===== src/rtl/top_level_pkg.sv =====
// Shared types and constants for the top_level 8x8 signed multiply sequencer.
package top_level_pkg;

  typedef enum logic [1:0] {
    IDLE = 2'd0,
    RUN  = 2'd1,
    DONE = 2'd2
  } state_e;

  // Sequencer program counter steps.
  localparam logic [7:0] LD_A      = 8'd0;
  localparam logic [7:0] LD_B      = 8'd1;
  localparam logic [7:0] MUL_FIRST = 8'd2;
  localparam logic [7:0] MUL_LAST  = 8'd9;
  localparam logic [7:0] ST_LO     = 8'd10;
  localparam logic [7:0] ST_HI     = 8'd11;

  // Data memory byte addresses.
  localparam logic [7:0] ADDR_A  = 8'd0;
  localparam logic [7:0] ADDR_B  = 8'd1;
  localparam logic [7:0] ADDR_LO = 8'd2;
  localparam logic [7:0] ADDR_HI = 8'd3;

endpackage


===== src/rtl/top_level_data_mem.sv =====
// Byte-addressed data memory: combinational read, synchronous write, no reset.
module data_mem #(
  parameter int unsigned AddrWidth = 8,
  parameter int unsigned DataWidth = 8
) (
  input  logic                 clk_i,
  input  logic [AddrWidth-1:0] addr_i,
  input  logic                 we_i,
  input  logic [DataWidth-1:0] wdata_i,
  output logic [DataWidth-1:0] rdata_o
);

  localparam int unsigned Depth = 1 << AddrWidth;

  logic [DataWidth-1:0] core_memory [Depth];

  always_ff @(posedge clk_i) begin
    if (we_i) begin
      core_memory[addr_i] <= wdata_i;
    end
  end

  assign rdata_o = core_memory[addr_i];

endmodule


===== src/rtl/top_level.sv =====
// Sequenced signed 8x8 multiplier over a 256x8 data memory; a falling edge on start runs it.
// Optional simulation trace of each result when TOP_LEVEL_TRACE_EN is defined.
module top_level
  import top_level_pkg::*;
#(
  parameter int unsigned PROG_LENGTH = 119
) (
  input  logic clk,
  input  logic reset,
  input  logic start,
  output logic done
);

  localparam logic [7:0] PcLast = 8'(PROG_LENGTH - 1);

  state_e      state_q, state_d;
  logic [7:0]  pc_q, pc_d;
  logic [7:0]  pc;
  logic        start_q;
  logic        start_fall;
  logic        run;

  logic [15:0] mcand_q, mcand_d;
  logic [7:0]  mplier_q, mplier_d;
  logic [15:0] acc_q, acc_d;

  logic [7:0]  mem_addr;
  logic        mem_we;
  logic [7:0]  mem_wdata;
  logic [7:0]  mem_rdata;

  assign pc         = pc_q;
  assign start_fall = start_q & ~start;
  assign run        = (state_q == RUN);

  // State register.
  always_ff @(posedge clk or negedge reset) begin
    if (!reset) begin
      state_q <= IDLE;
      pc_q    <= 8'd0;
      start_q <= 1'b1;
    end else begin
      state_q <= state_d;
      pc_q    <= pc_d;
      start_q <= start;
    end
  end

  // Next state; a start falling edge while running is deliberately not decoded.
  always_comb begin
    state_d = state_q;
    pc_d    = pc_q;
    unique case (state_q)
      IDLE: begin
        if (start_fall) begin
          state_d = RUN;
        end
      end
      RUN: begin
        pc_d = pc_q + 8'd1;
        // Enter DONE on the same edge pc reaches PROG_LENGTH.
        if (pc_q == PcLast) begin
          state_d = DONE;
        end
      end
      DONE: begin
        if (start_fall) begin
          state_d = RUN;
          pc_d    = 8'd0;
        end
      end
      default: begin
        state_d = IDLE;
        pc_d    = 8'd0;
      end
    endcase
  end

  // Outputs.
  always_comb begin
    done = (state_q == DONE);
  end

  // Datapath registers.
  always_ff @(posedge clk or negedge reset) begin
    if (!reset) begin
      mcand_q  <= 16'd0;
      mplier_q <= 8'd0;
      acc_q    <= 16'd0;
    end else begin
      mcand_q  <= mcand_d;
      mplier_q <= mplier_d;
      acc_q    <= acc_d;
    end
  end

  // Shift-add: multiplicand moves left, multiplier right; bit 7 carries weight -2^7.
  always_comb begin
    mcand_d  = mcand_q;
    mplier_d = mplier_q;
    acc_d    = acc_q;
    if (run) begin
      if (pc_q == LD_A) begin
        mcand_d = {{8{mem_rdata[7]}}, mem_rdata};
      end else if (pc_q == LD_B) begin
        mplier_d = mem_rdata;
        acc_d    = 16'd0;
      end else if (pc_q >= MUL_FIRST && pc_q <= MUL_LAST) begin
        if (mplier_q[0]) begin
          acc_d = (pc_q == MUL_LAST) ? (acc_q - mcand_q) : (acc_q + mcand_q);
        end
        mcand_d  = {mcand_q[14:0], 1'b0};
        mplier_d = {1'b0, mplier_q[7:1]};
      end
    end
  end

  // Memory port steering.
  always_comb begin
    mem_we    = 1'b0;
    mem_wdata = acc_q[7:0];
    mem_addr  = ADDR_A;
    if (pc_q == LD_B) begin
      mem_addr = ADDR_B;
    end else if (pc_q == ST_LO) begin
      mem_addr = ADDR_LO;
      mem_we   = run;
    end else if (pc_q == ST_HI) begin
      mem_addr  = ADDR_HI;
      mem_wdata = acc_q[15:8];
      mem_we    = run;
    end
  end

  data_mem #(
    .AddrWidth(8),
    .DataWidth(8)
  ) my_data_mem (
    .clk_i  (clk),
    .addr_i (mem_addr),
    .we_i   (mem_we),
    .wdata_i(mem_wdata),
    .rdata_o(mem_rdata)
  );

`ifdef TOP_LEVEL_TRACE_EN
  always @(posedge clk) begin
    if (state_q == RUN && state_d == DONE) begin
      $display("%0d * %0d = %0d",
               $signed(my_data_mem.core_memory[ADDR_A]),
               $signed(my_data_mem.core_memory[ADDR_B]),
               $signed({my_data_mem.core_memory[ADDR_HI], my_data_mem.core_memory[ADDR_LO]}));
    end
  end
`else
`endif

endmodule


===== config.mk =====
export PLATFORM = asap7
export DESIGN_NAME = top_level
export DESIGN_NICKNAME = d
export VERILOG_FILES = /design/src/rtl/top_level_pkg.sv /design/src/rtl/top_level_data_mem.sv /design/src/rtl/top_level.sv
export SDC_FILE = /design/constraint.sdc
export NUM_CORES = 1
export LEC_CHECK = 0
export ABC_AREA = 1
export BUFFER_PORTS_ARGS = -buffer_cell BUFx4_ASAP7_75t_R
export CAP_MARGIN = 5
export CORE_MARGIN = 1.2
export CORE_UTILIZATION = 50
export CORNER = WC
export CTS_CLUSTER_SIZE = 28
export DETAILED_ROUTE_END_ITERATION = 10
export PLACE_DENSITY_LB_ADDON = 0.3
export SYNTH_ARGS = -nofsm -noshare
export SYNTH_HDL_FRONTEND = slang
export SYNTH_SLANG_ARGS = --single-unit

===== constraint.sdc =====
# times in ps, capacitances in fF
create_clock -name clk -period 350 [get_ports clk]
set_input_delay 87.5 -clock clk [delete_from_list [all_inputs] [get_ports clk]]
set_output_delay 87.5 -clock clk [all_outputs]
set_load 1 [all_outputs]

==> summary.md, run 1 <==
| Metric | Value |
|---|---|
| Status | complete, no violations |
| Synth Instances | 76 |
| GRT Overall Usage | under 10% |
| Residual DRC | 0 |
| CTS tree | built |
| Final net count | 100 |
| Setup crit end kind | output pin |
| CTS Hold Bufs | 0 |
| Endpoints failing hold | 0 |
| Power Density | ~10000 nW/um^2 |
| Slew HR | 70.4% |
| Detailed Route WL | 139 microns |
| Max Cap Viol | 0 |
| Setup WS post-layout | 13.5 ps |
| Synth unique cells | 21 |
| Reg-to-Reg Start | state_q[0] |
| Biggest area consumer among synthesized cells | DFFASRHQNx1 |
| Highest Signal Layer | M5 |
| Finished Layout Cells | about 130 |
| Max Slew Vio Count | 0 |
| Max clock buf depth | 2 |
| Reg2reg setup slack | roughly 35 ps |
| I/O pin cnt | 4 |
| Num rows | 16 |
| FF+latch count, synth | 11 |
| Critical path's top delay family | flip-flops |
| First-pass GRT wire length | ~270 microns |
| Top post-synthesis cells by area | DFFASRHQNx1, OAI21x1, NOR2x1 |
| Via count | approximately 660 |
| Vias per inst | about 5.1 |
| Sequential fraction of the synthesis area | ~39% |
| Setup tns final | 0 ps |
| Period Utilization, post-route | ~96% |
| Core area | ~20 sq um |
| DR iter-0 viols | 7 |
| Die Width | about 7.0 microns |
| Wl on M2 | 57 microns |
| M4 wire length | 5 microns |
| Clock root cell | BUFx2 |
| Hold Path Class | in2async |
| Pre-CTS setup slack | between 30 and 40 ps |
| CP required | around 260 ps |
| Layout area overhead | 19.7% |
| IO Port Bufs | 3 |
| Clock skew | between 4 and 5 ps |
| Drt wl/cell | approximately 1.1 microns |
| 1st-pass router iterations | 3 |
| Worst-path clk slew | approximately 33 ps |
| Max Clk Rate | 2970 MHz |
| H-tree Lvls | 1 |
| Share of post-route cells with drive strength above 1 | around 30% |
| Post-route ant nets | 0 |
| Routed wl M3 | 71 microns |
| Die area | 49.5 sq um |
| Yosys top cell area share | about two fifths |
| ANT cells | 0 |
| Worst r2r path cells | 5 |
| Worst skew pair latency | 59 ps |
| Mapped Avg Cell Area | 0.141 sq um |
| Initial core utilization | between 50% and 60% |
| Placed cells | about 120 |
| Setup violations, final | 0 |
| CP Launch Type | flop |
| Crit path buf inv count | 1 |
| Num CTS Buffers | 3 |
| Global route total overflow | 0 |
| Worst-path cell chain | NOR2x1 -> BUFx4 |
| Worst Tran Pin Value | 94.7 ps |
| Post_cts resized | 0 |
| Crit Path Category | reg2out |
| Max FO, Critical Path | 3 |
| Chip height | a little over 7 microns |
| Worst Path Arrival | about 250 ps |
| Vias in the first global route | roughly 660 |
| Tmin final | between 300 and 400 ps |
| VDD IR max | 4830 uV |
| RSZ-0062 raised after global routing | no |
| Clock Sinks | 11 |
| Leakage | between 100 and 150 nW |
| Crit-path slowest cell | DFFASRHQNx1 |
| Warnings from Yosys | 1 |
| Largest net degree at the start of global routing | 12 |
| Post-DP HPWL | 112 microns |
| Post-Syn Area | 10.7 sq um |
| Capturing point of the worst reg2reg path | pc[1] |
| Worst path max stage delay | about 110 ps |
| Routability cong. | between 0.4 and 0.5 |
| Crit path depth | 2 |
[stage by stage]
step | total power, mW | instance area [sq um] | hold slack [ps] | util [%]
final | 0.133 | 12.9 | 28.0 | 64.9
after global routing | 0.140 | 12.9 | 25.9 | 64.9
after CTS | 0.134 | 12.9 | 26.9 | 64.9
after detailed placement | 0.115 | 12.4 | 95.6 | 62.6
after global placement | 0.114 | 12.4 | 95.1 | 62.6
after floorplan | 0.108 | 11.2 | 44.7 | -
[where the power goes]
part	internal (mW)	switching (mW)
registers	0.0381	0.0129
clock network	0.00899	0.00949
logic	0.0281	0.0353
total	0.0752	0.0577
[layout by cell type, fill, tap and decap left out]
cell	count
XOR2x2	1
NOR2x1	9
INVx2	2
BUFx2	8
AND2x2	2
NAND3x1	4
INVx1	10
BUFx4	3
AO21x1	1
OAI21x1	10
INVx5	1
NAND2x2	3
AND2x4	1
NOR2x2	4
OAI22x1	2
OA21x2	3
OR3x1	1
DFFASRHQNx1	11
NAND2x1	7
INVx4	1
TIEHIx1	11
NOR3x1	1
[logic make-up (layout without fill, tap and decap cells)]
kind of cell	Yosys count	count (layout)	synth area share (%)
AOI/OAI and AO/OA	16	16	17.2
xor gates and xnor gates	1	1	1.49
buffers and inverters	15	25	8.28
DFF	11	11	38.8
other	1	11	0.407
and+or+nand+nor	32	32	33.8
[repair_timing]
action | CTS | global route
setup buffers | 2 | 0
endpoints found under the hold margin | 0 | 0
endpoints found under the setup margin | 1 | 0
[worst max-delay path by stage]
stage / from / slack [ps] / end
after floorplan: state_q[1] / 44 / pc[1]
after global placement: state_q[0] / 40 / pc[0]
after detailed placement: state_q[0] / 37 / pc[0]
after CTS: state_q[1] / 10 / done
after global routing: state_q[1] / 2 / done
final: state_q[1] / 14 / done
[cells in the mapped netlist (all sizes together)]
master,count
NOR3,1
AO21,1
TIEHI,1
OA21,3
OR3,1
BUF,1
XOR2,1
NOR2,13
AND2,3
DFFASRHQN,11
OAI22,2
INV,14
OAI21,10
NAND2,10
NAND3,4
[flip-flops by register name, indices dropped and copies added (netlist names)]
name and flops:
state_q 2, start_q 1, pc 8
[routing by layer]
layer,track usage (%),vias to the layer above
M1,-,264
M2,9.03,363
M3,8.36,22
M4,1.25,6
M5,1.97,0
M6,0,0
M7,0,-
[layout make-up]
class | instances | area [sq um]
Fill cell | 101 | 6.97
Tap cell | 32 | 0.933
Clock buffer | 4 | 0.292
Multi-Input combinational cell | 49 | 5.64
Timing Repair Buffer | 7 | 0.598
Inverter | 14 | 0.744
Sequential cell | 11 | 4.17
Tie cell | 11 | 0.481
Power figures use the tool's default switching activity.
==> inputs of run 2 (changes only) <==
Settings changed: GPL_TIMING_DRIVEN from default to 0.
Clock period 350 ps to 310 ps, I/O delays scaled along.
==> run 2 against run 1 <==
Compared with the run above: register-to-register slack worse by 31 ps; die area unchanged; hold slack worse by 8.5 ps; via count up 8.5%; routed wire length up 22%; clock skew down 0.77 ps; flip-flop and latch count unchanged; clock power up 12%; largest cell class unchanged; largest power group unchanged; highest routed layer unchanged.
==> summary.md, run 2 (same netlist as run 1, synthesis figures left out) <==
| Metric | Value |
|---|---|
| Status | complete, no violations |
| Post-route ant nets | 0 (unchanged) |
| Via count | 711 (+8.5%) |
| Vias in the first global route | 698 (+6.4%) |
| Most common cell after layout, fill and taps aside | BUFx2 |
| Tmin final | approximately 310 ps |
| Crit Path Category | reg2out |
| Leakage | 143 nW (+15%) |
| Setup crit end kind | output pin |
| Worst skew pair latency | 58 ps (about the same) |
| Final net count | 111 (+11%) |
| CP required | 233 ps (-30 ps) |
| Clock Sinks | 11 (unchanged) |
| Finished Layout Cells | 139 (+8.6%) |
| Residual DRC | 0 (unchanged) |
| Placed cells | 121 (-0.82%) |
| Max clock buf depth | 2 (unchanged) |
| Max FO, Critical Path | 2 (-1) |
| H-tree Lvls | 1 (unchanged) |
| Clock root cell | BUFx2 |
| Slew HR | 75.3% (+4.9 points) |
| First-pass GRT wire length | 295 microns (+8.1%) |
| Largest net degree at the start of global routing | 12 (unchanged) |
| Worst path max stage delay | 102 ps (-12 ps) |
| Endpoints failing hold | 0 (unchanged) |
| Share of post-route cells with drive strength above 1 | 37.4% (+7.2 points) |
| Detailed Route WL | 170 microns (+22%) |
| Die area | 49.5 sq um (unchanged) |
| Setup WS post-layout | 0.655 ps (-12.8 ps) |
| Hold Path Class | in2async |
| Layout area overhead | 28.9% |
| Worst Tran Pin Value | 79.0 ps (-15.7 ps) |
| Fin Hold WS | 19.6 ps (-8.45 ps) |
| Global route total overflow | 0 (unchanged) |
| CTS Hold Bufs | 0 (unchanged) |
| DR iter-0 viols | 1 (-6) |
| Post-route cell area | 13.9 sq um (+7.7%) |
| Placed Area | 12.4 sq um (unchanged) |
| Max Slew Vio Count | 0 (unchanged) |
| Num CTS Buffers | 3 (unchanged) |
| Max reg flops | 8 (unchanged) |
| Crit-path slowest cell | DFFASRHQNx1 |
| Period Utilization, post-route | 99.8% |
| Routability cong. | 0.454 (-6.0%) |
| Die Width | 7.04 microns (unchanged) |
| IO Port Bufs | 3 (unchanged) |
| Max Cap Viol | 0 (unchanged) |
| VDD IR max | 5940 uV (+23%) |
| Worst-path clk slew | 32 ps (about the same) |
| Pre-CTS setup slack | -11.6 ps (-48.7 ps) |
| Initial core utilization | 54.2% (unchanged) |
| Chip height | 7.04 microns (unchanged) |
| Power Density | 11900 nW/um^2 (+15%) |
| GRT Overall Usage | 4.69% (+0.48 points) |
| Worst Path Arrival | 232 ps (-17 ps) |
| CP Launch Type | flop |
| CTS tree | built |
| Drt wl/cell | 1.22 microns (+13%) |
| RSZ-0062 raised after global routing | yes |
| ANT cells | 0 (unchanged) |
| 1st-pass router iterations | 2 (-1) |
| Vias per inst | 5.12 (about the same) |
| Reg2reg setup slack | 3 ps (-31 ps) |
| Worst-path cell chain | INVx2 -> NOR2x1 -> BUFx4f |
| Core area | 19.8 sq um (unchanged) |
| Most frequent cells in the layout | BUFx2, DFFASRHQNx1, TIEHIx1 |
| Setup violations, final | 0 (unchanged) |
| I/O pin cnt | 4 (unchanged) |
| Clock skew | 3.78 ps (-0.771 ps) |
| Final Power | 165 uW (+24%) |
| Post-DP HPWL | 123 microns (+9.1%) |
| Num rows | 16 (unchanged) |
| Max Clk Rate | approximately 3200 MHz |
==> run 2: worst max-delay path, delay by kind of cell, from the launching register on <==
| family | cells | cell delay, ps |
|---|---|---|
| AND/OR/NAND/NOR | 1 | 18 |
| flip-flops | 1 | 102 |
| buffers and inverters | 2 | 53 |
==> run 2: per-stage QoR <==
stage | util [%] | setup TNS (ps)
floorplan | - | 0
detailed placement | 62.6 | -36.0
global placement | 62.6 | -29.6
global route | 69.9 | -31.5
finish | 69.9 | 0
CTS | 68.4 | 0
==> run 2: area by class of cell <==
class	instances	area, sq um
Multi-Input combinational cell	49	5.64
Sequential cell	11	4.17
Fill cell	102	5.98
Buffer	1	0.146
Tap cell	32	0.933
Clock buffer	4	0.292
Inverter	14	0.744
Timing Repair Buffer	17	1.44
Tie cell	11	0.481
==> run 2: worst paths after layout <==
kind	startpoint	to	cells past startpoint
max	state_q[0]	done	3
min	reset	state_q[0]	1
max reg2reg	state_q[0]	pc[0]	6
min reg2reg	pc[2]	pc[2]	1
max in group asynchronous	reset	start_q	1
min in group clk	start	start_q	1
==> run 2: per-layer routing <==
metal	GRT usage (%)	vias to the layer above	wire length, microns
M7	0	-	0
M6	0	0	0
M5	2.14	0	5
M4	1.25	6	8
M3	10.2	27	97
M2	9.18	392	59
M1	-	286	-
==> run 2: repair_timing <==
action,in CTS,in global routing
setup endpoints to repair,7,6
setup buffers,10,4
pin swaps,1,0
gates resized for setup,1,0
==> run 2: power by group <==
part | leakage, nW | internal, mW | switching, mW
clock | 3.77 | 0.0102 | 0.0105
combinational | 114 | 0.0421 | 0.0465
sequential | 25.1 | 0.0431 | 0.0130
==> inputs of run 3 (changes only) <==
Clock period 310 ps to 370 ps, I/O delays scaled along.
==> run 3 against run 2 <==
Compared with the run above: via count fell by 8.0%; clock-buffer cell count unchanged; die area stayed put; clock power decreased by 16%; sequential power fell by 11%; sequential share of layout area up 2.1 points; critical endpoint unchanged; register-to-register slack improved by 49 ps; routed wire length down 12%; cell count decreased by 7.9%; setup slack improved by 17 ps; hold slack better by 15 ps; critical path type unchanged; flip-flop and latch count unchanged.
==> summary.md, run 3 (same netlist as run 1, synthesis figures left out) <==
| Metric | Value |
|---|---|
| Status | complete, no violations |
| Drt wl/cell | 1.17 microns (-4.2%) |
| Setup tns final | 0 ps (unchanged) |
| Die area | 49.5 sq um (unchanged) |
| Clock root cell | BUFx2 |
| Clock Sinks | 11 (unchanged) |
| Num CTS Buffers | 3 (unchanged) |
| IO Port Bufs | 3 (unchanged) |
| Die Width | 7.04 microns (unchanged) |
| Num rows | 16 (unchanged) |
| Worst skew pair latency | 58 ps (about the same) |
| Max Cap Viol | 0 (unchanged) |
| Hold Path Class | in2async |
| Vias per inst | 5.11 (-0.11%) |
| RSZ-0062 raised after global routing | no |
| P_sw | 54.9 uW (-22%) |
| Post-DP HPWL | 123 microns (unchanged) |
| Max clock buf depth | 2 (unchanged) |
| Max reg flops | 8 (unchanged) |
| Worst path max stage delay | 102 ps (about the same) |
| Slew HR | 67.6% (-7.7 points) |
| Max FO, Critical Path | 5 (+3) |
| CP required | 278 ps (+45 ps) |
| Global route total overflow | 0 (unchanged) |
| Period Utilization, post-route | a little over nine tenths |
| Crit Path Category | reg2out |
| Crit-path slowest cell | DFFASRHQNx1 |
| Power Density | 9740 nW/um^2 (-18%) |
| Residual DRC | 0 (unchanged) |
| Critical path's top delay family | flip-flops |
| CP Launch Type | flop |
| DR iter-0 viols | 4 (+3) |
| Final net count | 100 (-9.9%) |
| Most frequent cells in the layout | DFFASRHQNx1, TIEHIx1, INVx1, OAI21x1, NOR2x1 |
| Layout area overhead | 20.4% |
| Internal | 70.9 uW (-26%) |
| Vias in the first global route | 676 (-3.2%) |
| GRT Overall Usage | 4.30% (-0.39 points) |
| ANT cells | 0 (unchanged) |
| 1st-pass router iterations | 2 (unchanged) |
| Routability cong. | 0.454 (unchanged) |
| I/O pin cnt | 4 (unchanged) |
| Max Slew Vio Count | 0 (unchanged) |
| Post-route ant nets | 0 (unchanged) |
| Detailed Route WL | 150 microns (-12%) |
| Worst-path cell chain | INVx2 -> NOR2x1 -> BUFx4 |
| Via count | 654 (-8.0%) |
| Core area | 19.8 sq um (unchanged) |
| Clock skew | 4.01 ps (+0.235 ps) |
| Leakage | 127 nW (-11%) |
| Switch share | 43.6% (+1.3 points) |
| First-pass GRT wire length | 273 microns (-7.5%) |
| CTS Hold Bufs | 0 (unchanged) |
| Worst-path clk slew | 31 ps (about the same) |
| Chip height | 7.04 microns (unchanged) |
| Clock share of power | 13.7% (+1.2 points) |
| Worst Tran Pin Value | 104 ps (+24.6 ps) |
| VDD IR max | 4420 uV (-26%) |
| Logic gate share of total power | 46.6% (-7.0 points) |
| Largest net degree at the start of global routing | 12 (unchanged) |
| Seq pwr share | 39.7% (+5.8 points) |
| Tmin final | 352 ps |
| Setup crit end kind | output pin |
| H-tree Lvls | 1 (unchanged) |
| Final core utilization | 65.2% (-4.6 points) |
| Endpoints failing hold | 0 (unchanged) |
| Worst Path Arrival | 260 ps (+28 ps) |
| Setup violations, final | 0 (unchanged) |
| Share of post-route cells with drive strength above 1 | 30.2% (-7.2 points) |
| Initial core utilization | 54.2% (unchanged) |
| CTS tree | built |
| Crit path buf inv count | 2 (unchanged) |
| Max Clk Rate | 2840 MHz |
-- run 3: cell count changes in the layout (fill, tap and decap cells not counted) --
cell / previous run / this run
BUFx3: 2 / 0
BUFx6f: 2 / 1
BUFx2: 15 / 7
BUFx4f: 1 / 0
BUFx4: 2 / 3
-- run 3: final cells by class --
type	instances	area, sq um
buffer	1	0.146
clock buffer	4	0.292
fill	109	6.90
inverter	14	0.744
multi-input combinational	49	5.64
sequential	11	4.17
tap	32	0.933
tie	11	0.481
timing repair buffer	6	0.525
-- run 3: path summary, 6_finish.rpt --
kind / from / end / slack (ps) / cells past startpoint
worst max-delay path: state_q[0] / done / 18 / 3
worst min-delay path: reset / pc[6] / 34 / 1
worst max register to register: pc[4] / pc[7] / 52 / 5
worst min register to register: pc[2] / pc[2] / 104 / 1
max in group asynchronous: reset / start_q / 299 / 1
min in group clk: start / start_q / 48 / 1
-- run 3: layer usage --
metal	up-vias	track usage [%]	wire, microns	part of all wire, %
M4	6	1.42	8	5.3
M5	0	2.14	5	3.3
M2	368	7.99	53	35
M3	16	9.39	83	55
M1	264	-	-	-
M7	-	0	0	0
M6	0	0	0	0
-- run 3: stage by stage --
step                total power, mW  setup WS (ps)  hold WS [ps]  instances  instance area [sq um]
floorplan                     0.102           64.5          49.7         86                   11.2
global placement              0.108           49.3           100        121                   12.4
detailed placement            0.109           48.4           100        121                   12.4
CTS                           0.126           3.31          34.3        126                   12.8
global route                  0.131           5.30          32.1        128                   12.9
finish                        0.126           18.0          34.3        128                   12.9
-- run 3: power groups by stage --
stage / sequential, mW / combinational [mW] / clock (mW)
after floorplan: 0.0494 / 0.0530 / 0
final: 0.0500 / 0.0587 / 0.0173
after detailed placement: 0.0510 / 0.0579 / 0
after global routing: 0.0506 / 0.0622 / 0.0183
after CTS: 0.0499 / 0.0590 / 0.0173
after global placement: 0.0507 / 0.0569 / 0
-- run 3: repair_timing --
action | 4_1_cts | 5_1_grt
setup buffers | 1 | 2
gates resized for setup | 0 | 0
setup endpoints to repair | 1 | 1
